[src/rtl/pipe_hazard_ctrl_if.sv]
// pipe_hazard_ctrl_if -- signal bundle between the hazard controller and the
// surrounding pipeline (decode fields, EX results, data-memory handshake, and
// the PC / pipeline-register control it produces).
//
// Modports:
//   slave  : the hazard controller (consumes pipeline state, drives control)
//   master : the pipeline side (drives pipeline state, consumes control)
//
// Signals:
//   id_opcode_i/id_rs1_i/id_rs2_i   fields of the instruction in ID
//   ex_opcode_i/ex_rd_i             ID/EX register outputs
//   ex_jump_i/ex_jump_addr_i        taken branch / jump resolved in EX, target
//   mem_req_i/mem_ready_i           data-memory access pending / completes
//   pc_hold_o, pc_jump_o, pc_jump_addr_o
//   ifid_en_o, idex_en_o, ifid_flush_o, idex_flush_o
//   err_o                           memory-timeout pulse
//   stall_cnt_o/flush_cnt_o         performance counters
interface pipe_hazard_ctrl_if;
  logic [6:0]  id_opcode_i;
  logic [4:0]  id_rs1_i;
  logic [4:0]  id_rs2_i;
  logic [6:0]  ex_opcode_i;
  logic [4:0]  ex_rd_i;
  logic        ex_jump_i;
  logic [31:0] ex_jump_addr_i;
  logic        mem_req_i;
  logic        mem_ready_i;
  logic        pc_hold_o;
  logic        pc_jump_o;
  logic [31:0] pc_jump_addr_o;
  logic        ifid_en_o;
  logic        idex_en_o;
  logic        ifid_flush_o;
  logic        idex_flush_o;
  logic        err_o;
  logic [31:0] stall_cnt_o;
  logic [31:0] flush_cnt_o;

  modport slave (
    input  id_opcode_i, id_rs1_i, id_rs2_i, ex_opcode_i, ex_rd_i,
           ex_jump_i, ex_jump_addr_i, mem_req_i, mem_ready_i,
    output pc_hold_o, pc_jump_o, pc_jump_addr_o, ifid_en_o, idex_en_o,
           ifid_flush_o, idex_flush_o, err_o, stall_cnt_o, flush_cnt_o
  );

  modport master (
    output id_opcode_i, id_rs1_i, id_rs2_i, ex_opcode_i, ex_rd_i,
           ex_jump_i, ex_jump_addr_i, mem_req_i, mem_ready_i,
    input  pc_hold_o, pc_jump_o, pc_jump_addr_o, ifid_en_o, idex_en_o,
           ifid_flush_o, idex_flush_o, err_o, stall_cnt_o, flush_cnt_o
  );
endinterface

[src/rtl/pipe_hazard_ctrl.sv]
// pipe_hazard_ctrl -- hazard / sequencing controller for the five-stage core.
// Produces PC hold / redirect and the capture-enable and flush controls of the
// IF/ID and ID/EX registers for three conditions, highest priority first:
// jump/taken branch in EX, data-memory wait, load-use hazard.
//
// Ports:
//   clk   core clock, rising edge
//   rest  asynchronous active-low reset; while low every output reads 0
//   bus   pipe_hazard_ctrl_if.slave (pipeline fields in, control out)
//
// Parameters:
//   FLUSH_CYCLES  extra bubble cycles after a redirect (0-15)
//   MEM_TIMEOUT   MEM_WAIT cycles before the access is abandoned (1-255)
//
// Build option: define PIPE_CTRL_PERF_EN to build the saturating stall/flush
// performance counters; otherwise both counter ports read 0.
module pipe_hazard_ctrl #(
  parameter int unsigned FLUSH_CYCLES = 1,
  parameter int unsigned MEM_TIMEOUT  = 255
) (
  input  logic              clk,
  input  logic              rest,
  pipe_hazard_ctrl_if.slave bus
);
  typedef enum logic [1:0] {RUN, FLUSH, MEM_WAIT} state_t;

  localparam logic [3:0] FLUSH_INIT  = 4'(FLUSH_CYCLES);
  localparam logic [7:0] TIMEOUT_VAL = 8'(MEM_TIMEOUT);

  localparam logic [6:0] OP_LOAD  = 7'b0000011;
  localparam logic [6:0] OP_LUI   = 7'b0110111;
  localparam logic [6:0] OP_AUIPC = 7'b0010111;
  localparam logic [6:0] OP_JAL   = 7'b1101111;
  localparam logic [6:0] OP_R     = 7'b0110011;
  localparam logic [6:0] OP_S     = 7'b0100011;
  localparam logic [6:0] OP_B     = 7'b1100011;

  state_t      state_q, state_d;
  logic [3:0]  bcnt_q, bcnt_d;
  logic [7:0]  wcnt_q, wcnt_d;

  logic        rs1_used, rs2_used, load_use;
  logic        hold_raw, jump_raw, ifid_en_raw, idex_en_raw;
  logic        ifid_flush_raw, idex_flush_raw, err_raw;
  logic [31:0] addr_raw;
  logic        pc_hold, idex_flush;

  // Only instructions that actually read rs1/rs2 can hit a load-use hazard.
  always_comb begin
    rs1_used = !((bus.id_opcode_i == OP_LUI) || (bus.id_opcode_i == OP_AUIPC) ||
                 (bus.id_opcode_i == OP_JAL));
    rs2_used = (bus.id_opcode_i == OP_R) || (bus.id_opcode_i == OP_S) ||
               (bus.id_opcode_i == OP_B);
    load_use = (bus.ex_opcode_i == OP_LOAD) && (bus.ex_rd_i != 5'd0) &&
               (((bus.ex_rd_i == bus.id_rs1_i) && rs1_used) ||
                ((bus.ex_rd_i == bus.id_rs2_i) && rs2_used));
  end

  always_comb begin
    hold_raw       = 1'b0;
    jump_raw       = 1'b0;
    addr_raw       = 32'h0;
    ifid_en_raw    = 1'b1;
    idex_en_raw    = 1'b1;
    ifid_flush_raw = 1'b0;
    idex_flush_raw = 1'b0;
    err_raw        = 1'b0;
    state_d        = state_q;
    bcnt_d         = bcnt_q;
    wcnt_d         = wcnt_q;
    case (state_q)
      RUN: begin
        if (bus.ex_jump_i) begin
          // A jump also kills any access pending at the same time.
          jump_raw       = 1'b1;
          addr_raw       = bus.ex_jump_addr_i;
          ifid_flush_raw = 1'b1;
          idex_flush_raw = 1'b1;
          if (FLUSH_INIT != 4'd0) begin
            state_d = FLUSH;
            bcnt_d  = FLUSH_INIT;
          end
        end else if (bus.mem_req_i && !bus.mem_ready_i) begin
          hold_raw    = 1'b1;
          ifid_en_raw = 1'b0;
          idex_en_raw = 1'b0;
          state_d     = MEM_WAIT;
          wcnt_d      = 8'd1;
        end else if (load_use) begin
          // Freeze IF/ID and PC, push one bubble into ID/EX.
          hold_raw       = 1'b1;
          ifid_en_raw    = 1'b0;
          idex_flush_raw = 1'b1;
        end
      end
      FLUSH: begin
        ifid_flush_raw = 1'b1;
        idex_flush_raw = 1'b1;
        bcnt_d         = bcnt_q - 4'd1;
        if (bcnt_q <= 4'd1) begin
          state_d = RUN;
          bcnt_d  = 4'd0;
        end
      end
      MEM_WAIT: begin
        if (bus.mem_ready_i) begin
          state_d = RUN;
          wcnt_d  = 8'd0;
        end else begin
          hold_raw    = 1'b1;
          ifid_en_raw = 1'b0;
          idex_en_raw = 1'b0;
          if (wcnt_q >= TIMEOUT_VAL) begin
            err_raw = 1'b1;
            state_d = RUN;
            wcnt_d  = 8'd0;
          end else begin
            wcnt_d = wcnt_q + 8'd1;
          end
        end
      end
      default: state_d = RUN;
    endcase
  end

  always_ff @(posedge clk or negedge rest) begin
    if (!rest) begin
      state_q <= RUN;
      bcnt_q  <= 4'd0;
      wcnt_q  <= 8'd0;
    end else begin
      state_q <= state_d;
      bcnt_q  <= bcnt_d;
      wcnt_q  <= wcnt_d;
    end
  end

  // Outputs are combinational, but held at 0 for as long as reset is low.
  assign pc_hold    = rest & hold_raw;
  assign idex_flush = rest & idex_flush_raw;

  assign bus.pc_hold_o      = pc_hold;
  assign bus.pc_jump_o      = rest & jump_raw;
  assign bus.pc_jump_addr_o = {32{rest}} & addr_raw;
  assign bus.ifid_en_o      = rest & ifid_en_raw;
  assign bus.idex_en_o      = rest & idex_en_raw;
  assign bus.ifid_flush_o   = rest & ifid_flush_raw;
  assign bus.idex_flush_o   = idex_flush;
  assign bus.err_o          = rest & err_raw;

`ifdef PIPE_CTRL_PERF_EN
  logic [31:0] stall_cnt_q, stall_cnt_d, flush_cnt_q, flush_cnt_d;

  // Saturating counters: stop at all-ones rather than wrapping.
  always_comb begin
    stall_cnt_d = stall_cnt_q;
    flush_cnt_d = flush_cnt_q;
    if (pc_hold && (stall_cnt_q != 32'hFFFF_FFFF)) stall_cnt_d = stall_cnt_q + 32'd1;
    if (idex_flush && (flush_cnt_q != 32'hFFFF_FFFF)) flush_cnt_d = flush_cnt_q + 32'd1;
  end

  always_ff @(posedge clk or negedge rest) begin
    if (!rest) begin
      stall_cnt_q <= 32'd0;
      flush_cnt_q <= 32'd0;
    end else begin
      stall_cnt_q <= stall_cnt_d;
      flush_cnt_q <= flush_cnt_d;
    end
  end

  assign bus.stall_cnt_o = {32{rest}} & stall_cnt_q;
  assign bus.flush_cnt_o = {32{rest}} & flush_cnt_q;
`else
  assign bus.stall_cnt_o = 32'h0;
  assign bus.flush_cnt_o = 32'h0;
`endif
endmodule

[src/flat_wrapper.sv]
// flat-port wrapper written by rule: the top's interface ports become plain ports
module pipe_hazard_ctrl_flat 
#(
  parameter int unsigned FLUSH_CYCLES = 1,
  parameter int unsigned MEM_TIMEOUT  = 255
)
  (clk, rest, bus_id_opcode_i, bus_id_rs1_i, bus_id_rs2_i, bus_ex_opcode_i, bus_ex_rd_i, bus_ex_jump_i, bus_ex_jump_addr_i, bus_mem_req_i, bus_mem_ready_i, bus_pc_hold_o, bus_pc_jump_o, bus_pc_jump_addr_o, bus_ifid_en_o, bus_idex_en_o, bus_ifid_flush_o, bus_idex_flush_o, bus_err_o, bus_stall_cnt_o, bus_flush_cnt_o);
  pipe_hazard_ctrl_if bus_i ();
  input  logic clk;
  input  logic rest;
  input wire logic [$bits(bus_i.id_opcode_i)-1:0] bus_id_opcode_i;
  input wire logic [$bits(bus_i.id_rs1_i)-1:0] bus_id_rs1_i;
  input wire logic [$bits(bus_i.id_rs2_i)-1:0] bus_id_rs2_i;
  input wire logic [$bits(bus_i.ex_opcode_i)-1:0] bus_ex_opcode_i;
  input wire logic [$bits(bus_i.ex_rd_i)-1:0] bus_ex_rd_i;
  input wire logic [$bits(bus_i.ex_jump_i)-1:0] bus_ex_jump_i;
  input wire logic [$bits(bus_i.ex_jump_addr_i)-1:0] bus_ex_jump_addr_i;
  input wire logic [$bits(bus_i.mem_req_i)-1:0] bus_mem_req_i;
  input wire logic [$bits(bus_i.mem_ready_i)-1:0] bus_mem_ready_i;
  output wire logic [$bits(bus_i.pc_hold_o)-1:0] bus_pc_hold_o;
  output wire logic [$bits(bus_i.pc_jump_o)-1:0] bus_pc_jump_o;
  output wire logic [$bits(bus_i.pc_jump_addr_o)-1:0] bus_pc_jump_addr_o;
  output wire logic [$bits(bus_i.ifid_en_o)-1:0] bus_ifid_en_o;
  output wire logic [$bits(bus_i.idex_en_o)-1:0] bus_idex_en_o;
  output wire logic [$bits(bus_i.ifid_flush_o)-1:0] bus_ifid_flush_o;
  output wire logic [$bits(bus_i.idex_flush_o)-1:0] bus_idex_flush_o;
  output wire logic [$bits(bus_i.err_o)-1:0] bus_err_o;
  output wire logic [$bits(bus_i.stall_cnt_o)-1:0] bus_stall_cnt_o;
  output wire logic [$bits(bus_i.flush_cnt_o)-1:0] bus_flush_cnt_o;
  assign bus_i.id_opcode_i = bus_id_opcode_i;
  assign bus_i.id_rs1_i = bus_id_rs1_i;
  assign bus_i.id_rs2_i = bus_id_rs2_i;
  assign bus_i.ex_opcode_i = bus_ex_opcode_i;
  assign bus_i.ex_rd_i = bus_ex_rd_i;
  assign bus_i.ex_jump_i = bus_ex_jump_i;
  assign bus_i.ex_jump_addr_i = bus_ex_jump_addr_i;
  assign bus_i.mem_req_i = bus_mem_req_i;
  assign bus_i.mem_ready_i = bus_mem_ready_i;
  assign bus_pc_hold_o = bus_i.pc_hold_o;
  assign bus_pc_jump_o = bus_i.pc_jump_o;
  assign bus_pc_jump_addr_o = bus_i.pc_jump_addr_o;
  assign bus_ifid_en_o = bus_i.ifid_en_o;
  assign bus_idex_en_o = bus_i.idex_en_o;
  assign bus_ifid_flush_o = bus_i.ifid_flush_o;
  assign bus_idex_flush_o = bus_i.idex_flush_o;
  assign bus_err_o = bus_i.err_o;
  assign bus_stall_cnt_o = bus_i.stall_cnt_o;
  assign bus_flush_cnt_o = bus_i.flush_cnt_o;
  pipe_hazard_ctrl #(.FLUSH_CYCLES(FLUSH_CYCLES), .MEM_TIMEOUT(MEM_TIMEOUT)) u_core (.clk(clk), .rest(rest), .bus(bus_i));
endmodule
[config.mk]
export PLATFORM = ihp-sg13g2
export DESIGN_NAME = pipe_hazard_ctrl_flat
export DESIGN_NICKNAME = d
export VERILOG_FILES = /design/src/rtl/pipe_hazard_ctrl_if.sv /design/src/rtl/pipe_hazard_ctrl.sv /design/src/flat_wrapper.sv
export SDC_FILE = /design/constraint.sdc
export NUM_CORES = 1
export LEC_CHECK = 0
export BUFFER_PORTS_ARGS = -buffer_cell sg13g2_buf_2
export CAP_MARGIN = 20
export CELL_PAD_IN_SITES_DETAIL_PLACEMENT = 1
export CELL_PAD_IN_SITES_GLOBAL_PLACEMENT = 2
export CORE_MARGIN = 20
export CORE_UTILIZATION = 20
export DETAILED_ROUTE_END_ITERATION = 6
export GPL_TIMING_DRIVEN = 1
export PLACE_DENSITY = 0.93
export SYNTH_ARGS = -nofsm -noshare
export SYNTH_HDL_FRONTEND = slang
export SYNTH_SLANG_ARGS = --single-unit
[constraint.sdc]
create_clock -name clk -period 1.6 [get_ports clk]
set_input_delay 0.16 -clock clk [delete_from_list [all_inputs] [get_ports clk]]
set_output_delay 0.16 -clock clk [all_outputs]
set_load 0.02 [all_outputs]
## Yosys cells after proc, flatten, opt, wreduce, memory -nomap -nowiden

Index checks and enable logic that the tools add are counted.

| cells by class | value |
|---|---|
| multiplexer cells | 38 |
| eq/ne operators | 17 |
| add/sub/neg operators | 2 |
| bitwise gates (word level) | 8 |
| reduce and logical (&&, ||, !) cells | 19 |
| $lt $le $gt $ge | 2 |

Operators with widths:

| operator | count |
|---|---|
| 32-bit two-way mux | 2 |
| 32-bit bitwise AND | 1 |
| 8-bit two-way mux | 4 |
| 7-bit by 6-bit == test with 1-bit output, second input constant | 3 |
| 1-bit two-way mux | 17 |
| 8-bit one-hot mux with 2 select lines | 1 |
| 7-bit == test, second input constant | 2 |
| 5-bit == test | 2 |
| 2-bit two-way mux | 5 |
| 1-bit one-hot mux with 2 select lines | 5 |
| 8-bit by 1-bit adder with 8-bit output, second input constant | 1 |
| 8-bit greater-or-equal comparator, second input constant | 1 |
| 4-bit two-way mux | 2 |
| 4-bit one-hot mux with 2 select lines | 1 |
| 1-bit bitwise AND | 7 |
| 7-bit by 2-bit == test with 1-bit output, second input constant | 1 |
| 7-bit by 5-bit == test with 1-bit output, second input constant | 1 |
| 3-bit by 2-bit inequality test with 1-bit output, second input constant | 2 |
| 2-bit one-hot mux with 3 select lines | 1 |
| 3-bit AND reduction | 2 |
| 1-bit logical AND | 5 |
| 1-bit logical OR | 5 |
| 5-bit nonzero test | 1 |
| 4-bit by 1-bit <= comparator with 1-bit output, second input constant | 1 |
| other kinds (9) | 13 |

| word-level totals | value |
|---|---|
| bits in registers | 14 |
| output and inout port bits | 103 |
| input bits | 66 |
| logic and storage cells | 89 |

## Longest topological paths before layout

Gate-level depths: netlist of the first run.

| logic depth | value |
|---|---|
| depth after elaboration | 12 |
| mapped depth | 6 |

## Worst setup path before layout of the first run

OpenSTA, ideal clock, no wires.

| timing | value |
|---|---|
| path type | register to output |
| start | reg u_core.wcnt_q[0] |
| end | out bus_err_o |
| path slack | 0.493 ns |
| cell stages (with the launch flop) | 6 |
| data required time | 1.440 ns |
| path buffers | 0 |
| arrival | 0.947 ns |
| path through | dfrbpq_1 > and4_2 > and3_2 > and2_1 > and2_1 > and3_1 |

| on the way | value |
|---|---|
| word-level cells in the longest chain between the ends | 5 |

Ends and longest elaborated chain:

| item | line | RTL |
|---|---|---|
| start, declared | pipe_hazard_ctrl.sv:40 | `logic [7:0] wcnt_q, wcnt_d;` |
| start signal, assigned | pipe_hazard_ctrl.sv:134 | `wcnt_q <= wcnt_d;` |
| 8-bit greater-or-equal comparator | pipe_hazard_ctrl.sv:113 | `if (wcnt_q >= TIMEOUT_VAL) begin` |
| 1-bit two-way mux | pipe_hazard_ctrl.sv:113 |  |
| 1-bit two-way mux | pipe_hazard_ctrl.sv:106 | `if (bus.mem_ready_i) begin` |
| 1-bit two-way mux | pipe_hazard_ctrl.sv:71 | `case (state_q)` |
| 1-bit bitwise AND | pipe_hazard_ctrl.sv:149 | `assign bus.err_o = rest & err_raw;` |
| end, declared | flat_wrapper.sv:27 | `output wire logic [$bits(bus_i.err_o)-1:0] bus_err_o;` |

No other way between the ends.

## Final worst setup path of the first run

Ends and elaborated chain as after synthesis.

==> impl_metrics.env, run 1 <==
export IMPL_wl_um=9810
export IMPL_setup_tns_ns=0
export IMPL_initial_core_util_pct=21.1
export IMPL_io_buffers=104
export IMPL_drv_fanout=0
export IMPL_yosysWarningCount=1
export IMPL_areaGrowthSynthToFinish_pct=36.8
export IMPL_cts_num_sinks=14
export IMPL_r2r_slack_ns=0.55
export IMPL_htreeDepth=1
export IMPL_dp_hpwl_um=8890
export IMPL_synth_area_um2=2660
export IMPL_cts_tree="built"
export IMPL_cts_hold_buf=0
export IMPL_synthFlopType="dfrbpq_1"
export IMPL_reg2reg_depth=5
export IMPL_fill_cells=1020
export IMPL_grt_max_degree=9
export IMPL_fmax_mhz=705
export IMPL_finalHoldViolCount=0
export IMPL_die_w_um=155
export IMPL_core_um2=12600
export IMPL_clkPwrFrac_pct=11.8
export IMPL_cts_buffers=3
export IMPL_mostFrequentLayoutCell="buf_2"
export IMPL_vias_per_cell=4.57
export IMPL_cpLargestDelayFamily="simple AND/OR/NAND/NOR gates"
export IMPL_drcViolationCount=0
export IMPL_overflow=0
export IMPL_critical_path_class="register to output port"
export IMPL_via_count=1596
export IMPL_final_cells=349
export IMPL_yosysSeqAreaShare_pct=25.8
export IMPL_setup_worst_path_start="u_core.wcnt_q[0]"
export IMPL_final_util_pct=28.9
export IMPL_ys_top_cells_by_area="dfrbpq_1, buf_1, and2_1"
export IMPL_dp_cells=346
export IMPL_cp_depth=6
export IMPL_cts_buffer_depth=2
export IMPL_p_per_area_nw_per_um2=334
export IMPL_firstDrtPassIters=4
export IMPL_worstPathRequired_ns=1.44
export IMPL_slew_violations=0
export IMPL_syn_area_per_cell_um2=11.1
export IMPL_hold_class="primary input to async pin"
export IMPL_synth_xor_area_share_pct=5.46
export IMPL_die_h_um=155
export IMPL_crit_reg2reg_capture="u_core.wcnt_q[7]"
export IMPL_p_comb_share_pct=41.0
export IMPL_dieArea_um2=24100
export IMPL_critPathArrivalTime_ns=1.26
export IMPL_timing_slew_headroom_pct=90.2
export IMPL_p_seq_share_pct=47.2
export IMPL_io_pins=169
export IMPL_p_int_mw=0.787
export IMPL_crit_path_end="bus_err_o"
export IMPL_muxShareOfSynthArea_pct=0
export IMPL_place_area_um2=3590
export IMPL_fin_nets=417
export IMPL_finalCritPeriodShare_pct=88.7
export IMPL_grt_pass1_wl_um=14100
export IMPL_clock_skew_ns=0.00290
export IMPL_synthSimpleGateAreaFrac_pct=33.1
export IMPL_drive_gt1_share_pct=31.5
export IMPL_cp_common_cell="and2_1"
export IMPL_cts_resized=0
export IMPL_maxCapViolations=0
export IMPL_rows=29
export IMPL_end_kind="output port"
export IMPL_cp_slowest_cell="dfrbpq_1"
export IMPL_leakage_nw=532
export IMPL_rsz0062_at_grt="false"
export IMPL_ir_worst_vdd_uv=2400
export IMPL_gp_congestion=0.586
export IMPL_crit_buf_inv=1
export IMPL_outcome="finished clean"
export IMPL_worst_pin_slew_ns=0.246
export IMPL_final_cell_area_um2=3640
export IMPL_period_needed_ns=1.42
export IMPL_synth_compound_area_share_pct=13.5
export IMPL_antenna_found_initial=0
export IMPL_slowest_delay_ns=0.26
export IMPL_finalSetupViolCount=0
export IMPL_synth_cell_types=27
export IMPL_gr_usage_all_layers_pct=5.41
export IMPL_path_clk_slew_ns=0.05
export IMPL_crit_path_max_fanout=8
export IMPL_grt_pass1_vias=1862
export IMPL_cts_setup_buffers=0
export IMPL_drt_iter0_drc=39
export IMPL_synth_top_area_share_pct=25.8
export IMPL_cts_root_buf="buf_4"
export IMPL_finalPower_mw=1.21
export IMPL_crit_path_start_kind="register"
export IMPL_ant_nets=0
export IMPL_synthCells=240
export IMPL_wl_per_cell_um=28.1
export IMPL_insertion_delay_ns=0.18
export IMPL_worstPathCellList="and4_2, and3_2, and2_1, and2_1, and3_1, buf_2"
export IMPL_synth_comb_area_leader="simple AND/OR/NAND/NOR gates"
export IMPL_rr_startpoint="u_core.wcnt_q[0]"
export IMPL_p_switching_mw=0.425
export IMPL_layout_common_cells="buf_2, tielo, and2_1"
export IMPL_synth_area_leader_cell="dfrbpq_1"
export IMPL_taps=0
export IMPL_swShare_pct=35.1
export IMPL_n_antenna_cell=0
export IMPL_ys_seq_elements=14
==> cells by family (layout without fill, tap and decap cells) <==
group	count (synthesis)	after routing
and+or+nand+nor	98	98
buffers and inverters	79	125
AOI/OAI and AO/OA	38	38
DFF	14	14
xor gates and xnor gates	10	10
other	1	64
==> worst min-delay path by stage <==
stage               slack, ns             start               end  cells past startpoint
floorplan                0.25  u_core.bcnt_q[3]  u_core.bcnt_q[3]                      2
global placement         0.27  u_core.bcnt_q[3]  u_core.bcnt_q[3]                      2
detailed placement       0.27  u_core.bcnt_q[3]  u_core.bcnt_q[3]                      2
CTS                      0.20              rest  u_core.bcnt_q[3]                      1
global route             0.20              rest  u_core.bcnt_q[3]                      1
finish                   0.20              rest  u_core.bcnt_q[3]                      1
==> sequential cells by signal, summed over array words and instances (netlist names) <==
register        count
u_core.bcnt_q       4
u_core.wcnt_q       8
u_core.state_q      2
==> cells in the mapped netlist (2+ instances only) <==
cell type,count
nand3_1,7
nor2b_1,4
a21oi_1,12
nor2_1,13
dfrbpq_1,14
xnor2_1,6
buf_1,65
a22oi_1,3
nand4_1,3
buf_2,4
and3_1,2
o21ai_1,21
nand2b_1,4
xor2_1,4
inv_1,9
and2_1,38
nand2_1,9
or2_1,6
nor3_1,6
nor4_1,3
==> final cells by class <==
type | count | area [um^2] | share of cell area (%)
flip-flops and latches | 14 | 686 | 18.9
inverters | 9 | 49.0 | 1.35
clock buffers | 3 | 43.5 | 1.20
multi-input cells | 146 | 1380 | 38.1
tie cells | 64 | 464 | 12.8
repair buffers | 113 | 1010 | 27.7
==> per-stage QoR <==
stage / hold WS [ns] / worst slack, ns
2_1_floorplan: 0.246 / 0.493
3_3_place_gp: 0.267 / 0.403
3_5_place_dp: 0.268 / 0.380
4_1_cts: 0.199 / 0.168
5_1_grt: 0.199 / 0.0953
6_report: 0.198 / 0.181
==> metal layers <==
metal | vias up | GRT usage [%] | wire [um]
Metal5 | - | 0 | 0
Metal4 | 0 | 0 | 39
Metal3 | 7 | 7.47 | 3690
Metal2 | 706 | 15.1 | 6090
Metal1 | 883 | - | -
==> power groups by stage <==
stage	Sequential [mW]	Combinational, mW	Clock (mW)
after CTS	0.573	0.496	0.145
after global routing	0.579	0.554	0.158
after detailed placement	0.580	0.494	0
final	0.573	0.498	0.143
after floorplan	0.566	0.351	0
after global placement	0.578	0.483	0
==> worst reg2reg max path: stages, from the launching register on <==
cell and delay [ns]:
dfrbpq_1 0.26, and4_2 0.23, and3_2 0.17, and2_1 0.10
nand2_1 0.06, o21ai_1 0.10
Power figures use the tool's default switching activity.
==> run 2, diff against run 1 <==
--- a/config.mk
+++ b/config.mk
@@ -13,7 +13,7 @@
 export CORE_UTILIZATION = 20
 export DETAILED_ROUTE_END_ITERATION = 6
 export GPL_TIMING_DRIVEN = 1
-export PLACE_DENSITY = 0.93
+export PLACE_DENSITY = 0.86
 export SYNTH_ARGS = -nofsm -noshare
 export SYNTH_HDL_FRONTEND = slang
 export SYNTH_SLANG_ARGS = --single-unit
==> run 2 against run 1 <==
Total power up 0.53%. Sequential share of layout area about the same. Cell area grew 0.20%. Worst hold slack lost 0.028 ns. Critical path depth unchanged. Worst setup slack worse by 0.012 ns. Largest cell class unchanged. Highest routed layer unchanged.
==> impl_metrics.env, run 2 (same netlist as run 1, synthesis figures left out) <==
export IMPL_outcome="finished clean"
export IMPL_hold_class="primary input to register"
export IMPL_reg2reg_depth=5
export IMPL_wl_per_cell_um=28.0
export IMPL_r2r_slack_ns=0.55
export IMPL_worst_pin_slew_ns=0.255
export IMPL_critical_path_class="register to output port"
export IMPL_hold_depth=3
export IMPL_drv_fanout=0
export IMPL_top_register="u_core.wcnt_q"
export IMPL_cts_buffer_depth=2
export IMPL_setup_tns_ns=0
export IMPL_place_area_um2=3600
export IMPL_cpLargestDelayFamily="simple AND/OR/NAND/NOR gates"
export IMPL_cts_buffers=3
export IMPL_crit_path_start_kind="register"
export IMPL_finalSetupViolCount=0
export IMPL_worstPathRequired_ns=1.44
export IMPL_insertion_delay_ns=0.17
export IMPL_period_needed_ns=1.43
export IMPL_taps=0
export IMPL_reg_top3="u_core.wcnt_q x8, u_core.bcnt_q x4, u_core.state_q x2"
export IMPL_via_count=1603
export IMPL_cts_root_buf="buf_4"
export IMPL_cp_common_cell="and2_1"
export IMPL_ant_nets=0
export IMPL_n_antenna_cell=0
export IMPL_finalHoldViolCount=0
export IMPL_slew_violations=0
export IMPL_areaGrowthSynthToFinish_pct=37.1
export IMPL_fmax_mhz=699
export IMPL_grt_pass1_wl_um=14100
export IMPL_ir_worst_vdd_uv=2690
export IMPL_cts_hold_buf=0
export IMPL_min_delay_start="bus_mem_req_i"
export IMPL_vias_per_cell=4.58
export IMPL_critPathArrivalTime_ns=1.27
export IMPL_wl_um=9800
export IMPL_cts_num_sinks=14
export IMPL_fin_nets=418
export IMPL_core_um2=12600
export IMPL_firstDrtPassIters=4
export IMPL_rsz0062_at_grt="false"
export IMPL_path_clk_slew_ns=0.05
export IMPL_setup_ws_ns=0.170
export IMPL_seqCellArea_um2=686
export IMPL_cts_setup_buffers=0
export IMPL_antenna_found_initial=0
export IMPL_multiInputGateArea_um2=1380
export IMPL_dp_hpwl_um=8940
export IMPL_cts_tree="built"
export IMPL_cts_resized=0
export IMPL_rows=29
export IMPL_crit_buf_inv=1
export IMPL_cp_slowest_cell="dfrbpq_1"
export IMPL_htreeDepth=1
export IMPL_crit_reg2reg_capture="u_core.state_q[1]"
export IMPL_crit_path_max_fanout=8
export IMPL_finalCritPeriodShare_pct=89.4
export IMPL_overflow=0
export IMPL_drcViolationCount=0
export IMPL_clock_skew_ns=0.00276
export IMPL_final_cell_area_um2=3640
export IMPL_initial_core_util_pct=21.1
export IMPL_die_h_um=155
export IMPL_io_buffers=104
export IMPL_fill_cells=1028
export IMPL_end_kind="output port"
export IMPL_timing_slew_headroom_pct=89.8
export IMPL_rr_startpoint="u_core.wcnt_q[0]"
export IMPL_slowest_delay_ns=0.26
export IMPL_io_pins=169
export IMPL_setup_worst_path_start="u_core.wcnt_q[0]"
export IMPL_dieArea_um2=24100
export IMPL_gp_congestion=0.595
export IMPL_grt_max_degree=9
export IMPL_largest_reg_flops=8
export IMPL_leakage_nw=533
export IMPL_mostFrequentLayoutCell="buf_2"
export IMPL_die_w_um=155
export IMPL_layout_common_cells="buf_2, tielo, and2_1"
export IMPL_grt_pass1_vias=1874
export IMPL_gr_usage_all_layers_pct=5.42
export IMPL_p_per_area_nw_per_um2=335
export IMPL_min_to="u_core.state_q[1]"
export IMPL_worstPathCellList="and4_2, and3_2, and2_1, and2_1, and3_1, buf_2"
export IMPL_maxCapViolations=0
export IMPL_drt_iter0_drc=51
export IMPL_post_place_ws_ns=0.318
export IMPL_drive_gt1_share_pct=31.4
## run 2: cell type report
class,count,area share (%)
multi-input combinational,146,38.0
inverter,9,1.34
sequential,14,18.8
tie,64,12.7
clock buffer,3,1.20
timing repair buffer,114,27.9
## run 2: worst max path at each step
| stage | endpoint | slack [ns] | cells past startpoint |
|---|---|---|---|
| 4_1_cts | bus_pc_jump_addr_o[22] | 0.15 | 7 |
| 3_5_place_dp | bus_pc_hold_o | 0.32 | 7 |
| 2_1_floorplan | bus_err_o | 0.49 | 5 |
| 5_1_grt | bus_pc_jump_addr_o[22] | 0.003 | 7 |
| 3_3_place_gp | bus_pc_hold_o | 0.33 | 7 |
| 6_report | bus_err_o | 0.17 | 6 |
## run 2: power by group
part           switching (mW)  internal, mW
registers              0.0324         0.534
clock network          0.0708        0.0693
logic                   0.325         0.188
## run 2: worst min-delay path: stages
cell     delay, ns
buf_2         0.06
nand3_1       0.04
o21ai_1       0.05
## run 2: metal layers
layer	share of wire (%)	global-route usage (%)	up-vias	routed length (um)
Metal5	0	0	-	0
Metal2	60	14.3	714	5860
Metal4	0.28	0	0	27
Metal1	-	-	885	-
Metal3	40	8.16	4	3920
## run 2: metrics by stage
step	util (%)	power, mW	cells	hold WS (ns)
2_1_floorplan	-	0.917	303	0.246
3_3_place_gp	28.6	1.07	347	0.278
3_5_place_dp	28.6	1.08	347	0.280
4_1_cts	29.0	1.22	350	0.169
5_1_grt	29.0	1.30	350	0.186
6_report	29.0	1.22	350	0.170
